`config.mk`:
```
export PLATFORM = ihp-sg13g2
export DESIGN_NAME = vga_capture_flat
export DESIGN_NICKNAME = d
export VERILOG_FILES = /design/src/rtl/vga_capture_if.sv /design/src/rtl/vga_capture.sv /design/src/flat_wrapper.sv
export SDC_FILE = /design/constraint.sdc
export NUM_CORES = 1
export LEC_CHECK = 0
export BUFFER_PORTS_ARGS = -buffer_cell sg13g2_buf_2
export CORE_MARGIN = 18
export CORE_UTILIZATION = 31
export CTS_CLUSTER_SIZE = 5
export DETAILED_ROUTE_END_ITERATION = 7
export PLACE_DENSITY_LB_ADDON = 0.2
export SYNTH_ARGS = -nofsm -noshare
export SYNTH_HDL_FRONTEND = slang
export SYNTH_SLANG_ARGS = --single-unit
```
`constraint.sdc`:
```
create_clock -name clk -period 3.3 [get_ports clk]
set_input_delay 0.165 -clock clk [delete_from_list [all_inputs] [get_ports clk]]
set_output_delay 0.165 -clock clk [all_outputs]
set_load 0.05 [all_outputs]
```
`src/rtl/vga_capture_if.sv`:
```
// Framebuffer write bus between the capture block and the memory controller.
interface vga_capture_if;
    logic [18:0] memAddr;
    logic [11:0] memData;
    logic        memWe;
    logic        memReady;

    modport master (output memAddr, output memData, output memWe, input memReady);
    modport slave  (input memAddr, input memData, input memWe, output memReady);
endinterface

```
`src/rtl/vga_capture.sv`:
```
// VGA frame capture into a framebuffer through a 4-entry write FIFO.
// Define VGA_CAPTURE_DECIMATE_EN to keep only even-x/even-y pixels (half resolution).
module vga_capture #(
    parameter int H_ACTIVE = 640,
    parameter int V_ACTIVE = 480,
    parameter int H_BP     = 48,
    parameter int V_BP     = 33
) (
    input  logic               clk,
    input  logic               rst,
    input  logic [11:0]        vidIn,
    input  logic               HSyncIn,
    input  logic               VSyncIn,
    input  logic               pixEn,
    input  logic               captureEn,
    input  logic               clrOvf,
    vga_capture_if.master      mem,
    output logic               frameDone,
    output logic               overflow,
    output logic               busy
);
    localparam logic [1:0] ST_IDLE    = 2'd0;
    localparam logic [1:0] ST_WAIT_VS = 2'd1;
    localparam logic [1:0] ST_CAPTURE = 2'd2;
    localparam logic [1:0] ST_DRAIN   = 2'd3;

    localparam logic [10:0] H_START_C = 11'(H_BP);
    localparam logic [10:0] H_END_C   = 11'(H_BP + H_ACTIVE);
    localparam logic [10:0] H_LAST_C  = 11'(H_ACTIVE - 1);
    localparam logic [9:0]  V_START_C = 10'(V_BP);
    localparam logic [9:0]  V_END_C   = 10'(V_BP + V_ACTIVE);
    localparam logic [9:0]  V_LAST_C  = 10'(V_ACTIVE - 1);

    logic [11:0] vid_r;
    logic        hs_r, vs_r, pe_r, hs_q_r, vs_q_r;
    logic [10:0] hcnt_r, hpos_s, x_s;
    logic [9:0]  vcnt_r, y_s;
    logic        hs_rise_s, hs_fall_s, vs_rise_s, vs_fall_s;
    logic        pix_act_s, pick_s, last_pix_s, push_req_s;
    logic [1:0]  state_r, state_nxt_s;
    logic        done_s;
    logic [11:0] fifo_r [4];
    logic [1:0]  wr_ptr_r, rd_ptr_r;
    logic [2:0]  cnt_r, cnt_nxt_s;
    logic        full_s, push_s, pop_s, drop_s, start_s;
    logic [18:0] addr_r;
    logic        we_r, done_r, ovf_r, busy_r;

    // Input sampling register; syncs idle high
    always_ff @(posedge clk or posedge rst) begin
        if (rst) begin
            vid_r <= 12'd0;
            hs_r  <= 1'b1;
            vs_r  <= 1'b1;
            pe_r  <= 1'b0;
        end else begin
            vid_r <= vidIn;
            hs_r  <= HSyncIn;
            vs_r  <= VSyncIn;
            pe_r  <= pixEn;
        end
    end

    // Previous qualified sync levels for edge detection
    always_ff @(posedge clk or posedge rst) begin
        if (rst) begin
            hs_q_r <= 1'b1;
            vs_q_r <= 1'b1;
        end else if (pe_r) begin
            hs_q_r <= hs_r;
            vs_q_r <= vs_r;
        end else begin
            hs_q_r <= hs_q_r;
            vs_q_r <= vs_q_r;
        end
    end

    assign hs_rise_s = pe_r & hs_r & ~hs_q_r;
    assign hs_fall_s = pe_r & ~hs_r & hs_q_r;
    assign vs_rise_s = pe_r & vs_r & ~vs_q_r;
    assign vs_fall_s = pe_r & ~vs_r & vs_q_r;

    // Position of the current sample: the HSync deassert sample is pixel 0
    always_comb begin
        hpos_s    = hs_rise_s ? 11'd0 : hcnt_r;
        x_s       = hpos_s - H_START_C;
        y_s       = vcnt_r - V_START_C;
        pix_act_s = pe_r && (hpos_s >= H_START_C) && (hpos_s < H_END_C)
                         && (vcnt_r >= V_START_C) && (vcnt_r < V_END_C);
`ifdef VGA_CAPTURE_DECIMATE_EN
        pick_s    = pix_act_s & ~x_s[0] & ~y_s[0];
`else
        pick_s    = pix_act_s;
`endif
        last_pix_s = pix_act_s && (x_s == H_LAST_C) && (y_s == V_LAST_C);
        push_req_s = (state_r == ST_CAPTURE) && pick_s;
    end

    // Horizontal and line counters
    always_ff @(posedge clk or posedge rst) begin
        if (rst) begin
            hcnt_r <= 11'd0;
            vcnt_r <= 10'd0;
        end else begin
            if (pe_r) hcnt_r <= hpos_s + 11'd1;
            else      hcnt_r <= hcnt_r;
            if (vs_rise_s)      vcnt_r <= 10'd0;
            else if (hs_fall_s) vcnt_r <= vcnt_r + 10'd1;
            else                vcnt_r <= vcnt_r;
        end
    end

    // FIFO control; a full FIFO still accepts a push when it pops in the same cycle
    always_comb begin
        full_s  = (cnt_r == 3'd4);
        pop_s   = we_r & mem.memReady;
        push_s  = push_req_s & (~full_s | pop_s);
        drop_s  = push_req_s & full_s & ~pop_s;
        start_s = (state_r == ST_WAIT_VS) && vs_fall_s;
        case ({push_s, pop_s})
            2'b10:   cnt_nxt_s = cnt_r + 3'd1;
            2'b01:   cnt_nxt_s = cnt_r - 3'd1;
            default: cnt_nxt_s = cnt_r;
        endcase
    end

    // FIFO storage and pointers
    always_ff @(posedge clk or posedge rst) begin
        if (rst) begin
            for (int i = 0; i < 4; i++) fifo_r[i] <= 12'd0;
            wr_ptr_r <= 2'd0;
            rd_ptr_r <= 2'd0;
            cnt_r    <= 3'd0;
        end else begin
            if (push_s) begin
                fifo_r[wr_ptr_r] <= vid_r;
                wr_ptr_r         <= wr_ptr_r + 2'd1;
            end
            if (pop_s) rd_ptr_r <= rd_ptr_r + 2'd1;
            cnt_r <= cnt_nxt_s;
        end
    end

    // Capture sequencing
    always_comb begin
        state_nxt_s = state_r;
        done_s      = 1'b0;
        case (state_r)
            ST_IDLE:    if (captureEn) state_nxt_s = ST_WAIT_VS;
                        else           state_nxt_s = ST_IDLE;
            ST_WAIT_VS: if (vs_fall_s) state_nxt_s = ST_CAPTURE;
                        else           state_nxt_s = ST_WAIT_VS;
            ST_CAPTURE: if (last_pix_s || vs_fall_s) state_nxt_s = ST_DRAIN;
                        else                         state_nxt_s = ST_CAPTURE;
            ST_DRAIN: begin
                if (cnt_r == 3'd0) begin
                    done_s      = 1'b1;
                    state_nxt_s = captureEn ? ST_WAIT_VS : ST_IDLE;
                end else begin
                    state_nxt_s = ST_DRAIN;
                end
            end
            default:    state_nxt_s = ST_IDLE;
        endcase
    end

    // State, address and status registers
    always_ff @(posedge clk or posedge rst) begin
        if (rst) begin
            state_r <= ST_IDLE;
            addr_r  <= 19'd0;
            we_r    <= 1'b0;
            done_r  <= 1'b0;
            ovf_r   <= 1'b0;
            busy_r  <= 1'b0;
        end else begin
            state_r <= state_nxt_s;
            if (start_s)    addr_r <= 19'd0;
            else if (pop_s) addr_r <= addr_r + 19'd1;
            else            addr_r <= addr_r;
            we_r   <= (cnt_nxt_s != 3'd0);
            done_r <= done_s;
            if (drop_s)      ovf_r <= 1'b1;
            else if (clrOvf) ovf_r <= 1'b0;
            else             ovf_r <= ovf_r;
            busy_r <= (state_nxt_s != ST_IDLE);
        end
    end

    assign mem.memAddr = addr_r;
    assign mem.memData = fifo_r[rd_ptr_r];
    assign mem.memWe   = we_r;
    assign frameDone   = done_r;
    assign overflow    = ovf_r;
    assign busy        = busy_r;
endmodule

```
`src/flat_wrapper.sv`:
```
// flat-port wrapper written by rule: the top's interface ports become plain ports
module vga_capture_flat 
#(
    parameter int H_ACTIVE = 640,
    parameter int V_ACTIVE = 480,
    parameter int H_BP     = 48,
    parameter int V_BP     = 33
)
  (clk, rst, vidIn, HSyncIn, VSyncIn, pixEn, captureEn, clrOvf, frameDone, overflow, busy, mem_memAddr, mem_memData, mem_memWe, mem_memReady);
  vga_capture_if mem_i ();
  input  logic clk;
  input  logic rst;
  input  logic [11:0] vidIn;
  input  logic HSyncIn;
  input  logic VSyncIn;
  input  logic pixEn;
  input  logic captureEn;
  input  logic clrOvf;
  output logic frameDone;
  output logic overflow;
  output logic busy;
  output wire logic [$bits(mem_i.memAddr)-1:0] mem_memAddr;
  output wire logic [$bits(mem_i.memData)-1:0] mem_memData;
  output wire logic [$bits(mem_i.memWe)-1:0] mem_memWe;
  input wire logic [$bits(mem_i.memReady)-1:0] mem_memReady;
  assign mem_memAddr = mem_i.memAddr;
  assign mem_memData = mem_i.memData;
  assign mem_memWe = mem_i.memWe;
  assign mem_i.memReady = mem_memReady;
  vga_capture #(.H_ACTIVE(H_ACTIVE), .V_ACTIVE(V_ACTIVE), .H_BP(H_BP), .V_BP(V_BP)) u_core (.clk(clk), .rst(rst), .vidIn(vidIn), .HSyncIn(HSyncIn), .VSyncIn(VSyncIn), .pixEn(pixEn), .captureEn(captureEn), .clrOvf(clrOvf), .mem(mem_i), .frameDone(frameDone), .overflow(overflow), .busy(busy));
endmodule
```
# Yosys cells after proc, flatten, opt, wreduce, memory -nomap -nowiden
# Index checks and enable logic that the tools add are counted.
# classes
add_sub_neg,9
order_cmp,7
n_eq_ne,8
n_mux,21
bitwise_logic,21
reduce_logical,17
# ops
op,n
bitwise mux 48 bit,1
2-to-1 mux 19 bit,2
2-to-1 mux 12 bit,3
binary-select mux 12 bit (select 2 bit),1
demux 12 bit (select 2 bit),1
2-to-1 mux 10 bit,2
adder 19 x 1 -> 19 bit (second input constant),1
AND 1 bit,12
adder 11 x 1 -> 11 bit (second input constant),1
== test 11 x 10 -> 1 bit (second input constant),1
>= comparator 11 x 6 -> 1 bit (second input constant),1
< comparator 11 x 10 -> 1 bit (second input constant),1
2-to-1 mux 11 bit,1
subtractor 11 x 6 -> 11 bit (second input constant),1
adder 10 x 1 -> 10 bit (second input constant),1
== test 10 x 9 -> 1 bit (second input constant),1
>= comparator 10 x 6 -> 1 bit (second input constant),1
< comparator 10 bit (second input constant),1
subtractor 10 x 6 -> 10 bit (second input constant),1
logical AND 1 bit,9
case mux 2 bit (4 select lines),1
nonzero test 2 bit,4
== test 2 bit (second input constant),3
>= comparator 3 bit (second input constant),2
16 further kinds,30
# word_totals
register_bits,118
inputBits,20
out_inout_bits,35

# Logic depth before layout (Yosys ltp)
# Gate-level depths: netlist of the first run.
# logic_depth
depth_word,14
mapped_depth,10

# Worst setup path after synthesis of the first run
# OpenSTA, ideal clock, no wires.
# synth_timing
kind,reg2reg
start,register u_core.hcnt_r[6]
end,register u_core.fifo_r[24] in the netlist's numbering
arrival_ns,1.412
t_required_ns,3.178
path_slack_ns,1.767
stages_incl_launch_ff,11
n_path_buf,4
cell_sequence,dfrbpq_1 > buf_8 > a21oi_1 > mux2_1 > nor4_2 > and2_1 > buf_8 > and4_1 > buf_2 > buf_4 > mux2_1
# synth_via
elab_chain_len,8
word_cells_on_any_way,9
classes_between,2 x order compare; 1 x mux; 1 x bitwise; 5 x reduce/logical
# synth_rtl
item,line_no,rtl
"start, declared",vga_capture.sv:36,"logic [10:0] hcnt_r, hpos_s, x_s;"
"start signal, assigned",vga_capture.sv:105,if (pe_r) hcnt_r <= hpos_s + 11'd1;
"start signal, assigned",vga_capture.sv:106,else hcnt_r <= hcnt_r;
2-to-1 mux 11 bit (*),vga_capture.sv:85,hpos_s = hs_rise_s ? 11'd0 : hcnt_r;
>= comparator 11 x 6 -> 1 bit,vga_capture.sv:88,pix_act_s = pe_r && (hpos_s >= H_START_C) && (hpos_s < H_END_C)
logical AND 1 bit,vga_capture.sv:88,
logical AND 1 bit (*),vga_capture.sv:88,
logical AND 1 bit (*) (2 in a row),vga_capture.sv:89,&& (vcnt_r >= V_START_C) && (vcnt_r < V_END_C);
logical AND 1 bit (*),vga_capture.sv:96,push_req_s = (state_r == ST_CAPTURE) && pick_s;
AND 1 bit (*),vga_capture.sv:117,push_s = push_req_s & (~full_s | pop_s);
"end signal, assigned by index",vga_capture.sv:136,fifo_r[wr_ptr_r] <= vid_r;
"end, declared",vga_capture.sv:42,logic [11:0] fifo_r [4];
# Mark *: on every way between the ends. The rest lies on a longest branch, timed or not.
# A chain may end at the register's enable or synchronous reset.

# Final worst setup path of the first run
# layout_timing
start,register u_core.hcnt_r[6]
end,register u_core.fifo_r[9] in the netlist's numbering
# Same word-level chain as after synthesis.

==> results of run 1 <==
[stage by stage]
stage                     cells  cell area, sq um
final                       572             12000
after global routing        572             12000
after CTS                   572             12000
after detailed placement    497             10100
after global placement      497             10100
after floorplan             439              9710
[power groups by stage]
stage	Combinational [mW]	Sequential, mW	Clock, mW
after global routing	0.583	2.26	2.10
after CTS	0.546	2.24	2.03
after detailed placement	0.533	2.25	0
after global placement	0.528	2.25	0
after floorplan	0.386	2.28	0
final	0.542	2.24	2.00
[metal layers]
layer | share of wire | vias to the layer above | GRT usage | wire [microns]
Metal5 | 0 | - | 0 | 0
Metal4 | 0.0099 | 0 | 0 | 162
Metal3 | 0.45 | 48 | 0.0819 | 7280
Metal2 | 0.54 | 1584 | 0.122 | 8870
Metal1 | - | 1894 | - | -
[cells in the mapped netlist (all sizes together), types with 4 or more instances]
cell type | number | area, sq um
dfrbpq | 118 | 5780
mux2 | 52 | 943
nor2 | 39 | 283
buf | 27 | 288
inv | 23 | 125
nand2 | 23 | 167
xnor2 | 19 | 276
o21ai | 17 | 154
xor2 | 16 | 232
nand3 | 15 | 136
mux4 | 12 | 457
a21oi | 11 | 99.8
nand4 | 10 | 109
and3 | 9 | 114
nor3 | 9 | 81.6
a22oi | 5 | 54.2
and2 | 5 | 45.4
and4 | 5 | 72.6
nor4 | 5 | 76.2
nand2b | 4 | 36.3
nor2b | 4 | 39.9
[layout make-up]
cell class                 count  area [sq um]
multi-input combinational    271          3510
clock inverter                10          54.4
clock buffer                  49          1500
fill                        1862         18800
inverter                      23           125
timing repair buffer         101           976
sequential                   118          5780
[repair_timing]
item | CTS | global route
setup buffers | 0 | 0
endpoints found under the hold margin | 16 | 0
hold buffers | 16 | 0
resized for setup | 0 | 0
[cells by family after synthesis]
| group | after synthesis |
|---|---|
| AND/OR/NAND/NOR | 134 |
| flip-flops | 118 |
| multiplexers | 64 |
| buffers and inverters | 50 |
| AO/OA/AOI/OAI | 38 |
| XOR/XNOR | 35 |
[how the worst min path moves through the flow]
stage	endpoint	slack [ps]
after floorplan	u_core.pe_r	200
after global placement	u_core.vid_r[6]	260
after detailed placement	u_core.vid_r[6]	260
after CTS	u_core.mem.memAddr[18]	110
after global routing	u_core.mem.memAddr[18]	110
final	u_core.mem.memAddr[18]	120
[state kept, by name (all words and copies together), names as in the netlist]
| register | count |
|---|---|
| u_core.hcnt_r | 11 |
| u_core.vs_r | 1 |
| u_core.cnt_r | 3 |
| u_core.frameDone | 1 |
| u_core.rd_ptr_r | 2 |
| u_core.mem.memAddr | 19 |
| u_core.vs_q_r | 1 |
| u_core.vcnt_r | 10 |
| u_core.state_r | 2 |
| u_core.mem.memWe | 1 |
| u_core.busy | 1 |
| u_core.vid_r | 12 |
| u_core.hs_r | 1 |
| u_core.fifo_r | 48 |
| u_core.pe_r | 1 |
| u_core.overflow | 1 |
| u_core.hs_q_r | 1 |
| u_core.wr_ptr_r | 2 |
==> metrics.cfg, run 1 <==
[place]
post-place-ws_ps = 1250
place_hpwl_microns = 11700
port_buffers = 54
gp_congestion = 0.477

[route]
vias_per_cell = 6.16
wl_per_cell_microns = 28.5
drt_wl_total_microns = 16300
drt_iter0_markers = 186
post-route-drc-count = 0
vias = 3526
drtAntennaViolNets = 0
dr.pass1.iters = 4

[timing]
max_slew_margin = 0.783
timing.final.crit_share = 0.613
drv_slew = 0
drv_fanout = 1
worstMarginPinSlew_ps = 543
fin_crit_ps = 2020
final.setup.tns_ps = 0
hold-worst-slack_ps = 116
clock_skew_ps = 6.41
setup_viol = 0
rsz0062_at_grt = false
hold_viol = 0
fin_ws_ps = 1280
fmax_mhz = 495

[worst_setup_path]
crit_type = register to register
cpPeakStageDelay_ps = 500
cpMostUsedCell = mux2_1
crit_path_start_kind = register
r2r_start = u_core.hcnt_r[6]
endpoint = u_core.fifo_r[9]
r2r-end = u_core.fifo_r[9]
worstSetupStartpoint = u_core.hcnt_r[6]
crit_path_max_fanout = 8
cp_slowest_cell = nand4_1
crit_buf_inv = 1
path_delay_family = simple AND/OR/NAND/NOR gates
cp-end-kind = register
r2r_slack_ps = 1280
required_ps = 3550
critPathArrivalTime_ps = 2270
crit_cells = 7
cp_cell_sequence = a21oi_1 > mux2_1 > nor4_2 > and2_1 > nand4_1 > buf_1 > mux2_1
reg2regPathDepth = 7

[power_and_ir_drop]
total_power_mw = 4.78
p_leak_nw = 1260
power_frac_clock = 0.418
p_comb_frac = 0.113
powerDensity_mw_per_mm2 = 400
net-switching-power_uw = 926
swShare = 0.194
peakVddDrop_mv = 4.49
power_frac_seq = 0.468
p_int_mw = 3.85

[synthesis]
muxShareOfSynthArea = 0.144
synth_area_sq_mm = 0.00971
synth_xor_area_frac = 0.0523
avgSynthCellArea_sq_um = 22.1
synth_ff_type = dfrbpq_1
synth_seq_cells = 118
synth_warnings = 1
yosysUniqueCellTypes = 30
syn_inst = 439
ys_seq_area_frac = 0.596
synth_nets = 459
synth_comb_area_leader = multiplexers
synth_compound_area_frac = 0.0389
yosys.area_share.simple = 0.126

[cells_and_area]
drive_above_1_share = 0.185
final_cell_mix = dfrbpq_1 (118), buf_2 (54), mux2_1 (52)
final_common_cell = dfrbpq_1
utilization = 0.389
area_growth_pct = 23.1
nNetsFinal = 584
antennaDiodeCount = 0

[run]
cap_violations = 0

[clock_tree]
clockBufferDepth = 3
clock_latency_ps = 360
cts_tree = built
numCtsBuffers = 49
numClockSinks = 118
clock-root-buffer = buf_8
path_clk_slew_ps = 20
htreeDepth = 5

[floorplan]
initial_core_util = 0.316
die_w_microns = 213
core_sq_mm = 0.0307
dieArea_sq_mm = 0.0453
taps = 0
row_count = 46
die_h_microns = 213
io-pin-count = 55

[global_route]
grt_pass1_wl_microns = 25900
grt_max_degree = 17
grt_pass1_vias = 3858
antenna_found_initial = 0
grt_overflow_total = 0
grt_usage = 0.0499

[outcome]
violations = max-fanout violations
status = complete, but fails checks

[worst_hold_path]
hp-class = primary input to asynchronous set/reset pin

No activity file was read; power rests on OpenSTA's default activity.
==> run 2, diff against run 1 <==
- clock period: 3.3 -> 1.9 ns (I/O delays scaled with it)
==> metrics.cfg, run 2 (synthesis gave the netlist of run 1 again) <==
[outcome]
status = complete, but fails checks
violations = max-fanout violations

[route]
dr.pass1.iters = 4
drt_wl_total_microns = 16700
drtAntennaViolNets = 0
wl_per_cell_microns = 28.8
vias_per_cell = 6.27
post-route-drc-count = 0
drt_iter0_markers = 109
vias = 3644

[cells_and_area]
antennaDiodeCount = 0
drive_above_1_share = 0.193
nNetsFinal = 593
largest_reg_flops = 48
top_register = u_core.fifo_r
fill_cells = 1833
final_common_cell = dfrbpq_1
fin_cells = 581
area_growth_pct = 24.2
final_cell_mix = dfrbpq_1 (118), buf_2 (57), mux2_1 (52)

[power_and_ir_drop]
power_frac_seq = 0.465
p_leak_nw = 1260
power_frac_clock = 0.419
swShare = 0.195
powerDensity_mw_per_mm2 = 690
p_int_mw = 6.69
net-switching-power_mw = 1.62
p_comb_frac = 0.115
peakVddDrop_mv = 34.7

[global_route]
grt_usage = 0.0511
grt_max_degree = 17
grt_overflow_total = 0
grt_pass1_vias = 3962
grt_pass1_wl_microns = 26200
antenna_found_initial = 0

[clock_tree]
numCtsBuffers = 49
clockBufferDepth = 3
numClockSinks = 118
htreeDepth = 5
path_clk_slew_ps = 20
ctsHoldBuffers = 17
clock_latency_ps = 380
cts_tree = built
clock-root-buffer = buf_8
post-cts-setup-buffers = 0
cts_resized = 0

[floorplan]
dieArea_sq_mm = 0.0453
initial_core_util = 0.316
io-pin-count = 55
taps = 0
die_h_microns = 213
die_w_microns = 213
core_sq_mm = 0.0307
row_count = 46

[worst_setup_path]
r2r_start = u_core.vcnt_r[1]
critPathArrivalTime_ps = 1880
reg2regPathDepth = 8
required_ps = 2150
r2r-end = u_core.fifo_r[7]
r2r_slack_ps = 270
crit_type = register to register
cp-end-kind = register
crit_path_max_fanout = 8
crit_path_start_kind = register
worstSetupStartpoint = u_core.vcnt_r[1]

[timing]
worstMarginPinSlew_ps = 435
timing.final.crit_share = 0.857
fmax_mhz = 614
final.setup.tns_ps = 0
drv_slew = 0
fin_crit_ps = 1630
hold_viol = 0
clock_skew_ps = 21.2
max_slew_margin = 0.826
hold-worst-slack_ps = 82.1
drv_fanout = 1
setup_viol = 0
rsz0062_at_grt = false

[place]
gp_congestion = 0.482
port_buffers = 54
placed_cells = 505
place_hpwl_microns = 11600

[run]
cap_violations = 0

[worst_hold_path]
worstHoldPathCells = 4
hp-class = primary input to register
hold_start = captureEn
whs_endpoint = u_core.state_r[0]

[run 2: worst max-delay path by stage]
stage                             end  slack, ps
floorplan           u_core.fifo_r[24]        370
global placement    u_core.fifo_r[46]        300
detailed placement   u_core.fifo_r[7]        250
CTS                  u_core.fifo_r[7]        250
global route         u_core.fifo_r[9]         30
finish               u_core.fifo_r[7]        270
[run 2: critical path, cell delays in order (launching register included)]
cell	delay [ps]
dfrbpq_1	210
nor4_2	180
nand4_1	170
nand3_1	110
and2_1	120
buf_1	140
nand4_1	150
buf_1	240
mux2_1	180
[run 2: metrics by stage]
step                      utilization  power (mW)  cell area [sq um]  setup WS, ps
after floorplan                     -        4.61               9710           367
after global placement          0.333        4.83              10200           297
after detailed placement        0.333        4.84              10200           253
after CTS                       0.393        8.38              12100           250
after global routing            0.393        8.61              12100          31.9
final                           0.393        8.32              12100           272
[run 2: power by group through the flow]
stage | Clock [mW] | Combinational [mW] | Sequential [mW]
floorplan | 0 | 0.670 | 3.94
global placement | 0 | 0.942 | 3.89
detailed placement | 0 | 0.946 | 3.90
CTS | 3.53 | 0.974 | 3.87
global route | 3.68 | 1.03 | 3.90
finish | 3.49 | 0.959 | 3.87
[run 2: routing by layer]
| metal | vias up | GRT usage | routed length (microns) |
|---|---|---|---|
| Metal1 | 1909 | - | - |
| Metal2 | 1685 | 0.120 | 8810 |
| Metal3 | 48 | 0.0873 | 7750 |
| Metal4 | 2 | 0.0000976 | 169 |
| Metal5 | - | 0 | 2 |
[run 2: final cells by class]
cell class / instances / area, sq um / share of cell area
Sequential cell: 118 / 5780 / 0.479
Multi-Input combinational cell: 271 / 3510 / 0.291
Clock buffer: 49 / 1500 / 0.125
Timing Repair Buffer: 110 / 1080 / 0.0895
Inverter: 23 / 127 / 0.0105
Clock inverter: 10 / 54.4 / 0.00451
==> run 3, diff against run 2 <==
- ABC_AREA: unset -> 1
- REMOVE_ABC_BUFFERS: unset -> 1
==> metrics.cfg, run 3 <==
[worst_setup_path]
critPathArrivalTime_ps = 1940
required_ps = 2140
worstSetupStartpoint = u_core.mem.memAddr[0]
crit_type = register to register
crit_path_start_kind = register
r2r_slack_ps = 200
reg2regPathDepth = 10
r2r-end = u_core.mem.memAddr[18]
endpoint = u_core.mem.memAddr[18]
crit_path_max_fanout = 5
r2r_start = u_core.mem.memAddr[0]
cp-end-kind = register

[timing]
final.setup.tns_ps = 0
max_slew_margin = 0.905
setup_viol = 0
rsz0062_at_grt = false
timing.final.crit_share = 0.892
worstMarginPinSlew_ps = 237
fin_ws_ps = 205
hold_viol = 0
fin_crit_ps = 1700
clock_skew_ps = 12.1
fmax_mhz = 590
drv_slew = 0
drv_fanout = 1

[cells_and_area]
top_register = u_core.fifo_r
final_common_cell = dfrbpq_1
area_growth_pct = 27.2
utilization = 0.400
final_cell_mix = dfrbpq_1 (118), nand2_1 (116), inv_1 (75)
largest_reg_flops = 48
antennaDiodeCount = 0
drive_above_1_share = 0.176
fin_area_sq_mm = 0.0122
nNetsFinal = 769

[power_and_ir_drop]
peakVddDrop_mv = 15.5
total_power_mw = 8.52
p_leak_nw = 1210
powerDensity_mw_per_mm2 = 696

[outcome]
status = complete, but fails checks
violations = max-fanout violations

[clock_tree]
htreeDepth = 5
clockBufferDepth = 3
path_clk_slew_ps = 30
clock_latency_ps = 370
clock-root-buffer = buf_8
cts_tree = built
numClockSinks = 118
numCtsBuffers = 49

[synthesis]
avgSynthCellArea_sq_um = 16.3
synth_warnings = 1
yosysUniqueCellTypes = 24
ys_seq_area_frac = 0.601
synth_top_area_cell = dfrbpq_1
synth_seq_cells = 118
synth_area_sq_mm = 0.00962
synth_ff_type = dfrbpq_1
syn_inst = 589
yosysMostFrequentCell = dfrbpq_1
yosysTopAreaCellShare = 0.601
synthTopCellsByArea = dfrbpq_1 (60%), nand2_1 (8.8%), o21ai_1 (6.0%)
yosys-top-cells-count = dfrbpq_1 (118), nand2_1 (116), inv_1 (65), nor2_1 (64), o21ai_1 (64)

[route]
post-route-drc-count = 0
vias = 4354
drt_wl_total_microns = 17900
drt_iter0_markers = 138
metal2_length_microns = 9900
route.metal4.wl_microns = 96
vias_per_cell = 5.75
wl_metal3_microns = 7870
drtAntennaViolNets = 0
dr.pass1.iters = 4
wl_per_cell_microns = 23.6

[place]
gp_congestion = 0.492
port_buffers = 54
place_area_sq_mm = 0.0103
post-place-ws_ps = 36.1
place_hpwl_microns = 13100

[floorplan]
initial_core_util = 0.315
taps = 0
io-pin-count = 55
die_w_microns = 212
core_sq_mm = 0.0305
row_count = 46
dieArea_sq_mm = 0.0450
die_h_microns = 212

[run]
cap_violations = 0

[worst_hold_path]
hp-class = primary input to register

[global_route]
grt_overflow_total = 0
antenna_found_initial = 0
grt_pass1_vias = 4494
grt_pass1_wl_microns = 28700
grt_max_degree = 17
grt_usage = 0.0550

[run 3: changes by cell type after synthesis, sizes merged, moves of 12 or more]
cell and change:
a21oi +23, xnor2 -15, nor3 +25, xor2 -16
mux2 -52, o21ai +47, inv +43, nand2 +97
nor2 +26, mux4 -12
[run 3: repair_timing]
| action | CTS | global route |
|---|---|---|
| endpoints found under the hold margin | 18 | 0 |
| setup buffers | 0 | 7 |
| hold buffers | 17 | 0 |
| setup endpoints to repair | 0 | 49 |
| gates resized for setup | 0 | 6 |
[run 3: cell families (layout without fill, tap and decap cells)]
group | after synthesis | after routing | synth area share
and+or+nand+nor | 267 | 267 | 0.223
DFF | 118 | 118 | 0.601
AOI/OAI and AO/OA | 112 | 112 | 0.109
buffers and inverters | 88 | 256 | 0.0611
xor gates and xnor gates | 4 | 4 | 0.00604
[run 3: final cells by class]
| type | instances | area, sq um |
|---|---|---|
| Multi-Input combinational cell | 383 | 3260 |
| Fill cell | 1955 | 18300 |
| Clock inverter | 10 | 54.4 |
| Timing Repair Buffer | 131 | 1270 |
| Inverter | 66 | 361 |
| Clock buffer | 49 | 1500 |
| Sequential cell | 118 | 5780 |
[run 3: per-layer routing]
layer / part of all wire / global-route usage / up-vias
Metal5: 0.00011 / 0 / -
Metal4: 0.0054 / 0 / 2
Metal3: 0.44 / 0.0885 / 38
Metal2: 0.55 / 0.137 / 1958
Metal1: - / - / 2356
[run 3: worst min-delay path by stage]
stage / cells after the start / end / slack, ps / from
detailed placement: 1 / u_core.vid_r[6] / 190 / vidIn[6]
finish: 5 / u_core.mem.memAddr[2] / 40 / mem_memReady
CTS: 2 / u_core.vid_r[1] / 40 / rst
floorplan: 0 / u_core.pe_r / 130 / pixEn
global route: 5 / u_core.mem.memAddr[2] / 40 / mem_memReady
global placement: 1 / u_core.vid_r[11] / 190 / vidIn[11]
[run 3: through the flow]
stage / cells / hold WS, ps
finish: 757 / 40.7
global placement: 674 / 187
global route: 757 / 44.2
detailed placement: 674 / 187
CTS: 750 / 35.5
floorplan: 567 / 127
[run 3: worst max-delay path: stages, from the launching register on]
cell	delay (ps)
dfrbpq_1	210
nand2_1	70
nor2_2	120
nand4_1	240
nor3_2	170
nand4_1	230
nor3_2	190
nand4_1	160
nand2_1	80
nand2_2	60
nor2b_2	40
[run 3: power by group]
| part | switching, mW | internal, mW |
|---|---|---|
| Clock | 1.00 | 2.51 |
| Sequential | 0.112 | 3.66 |
| Combinational | 0.869 | 0.368 |
| Total | 1.98 | 6.53 |
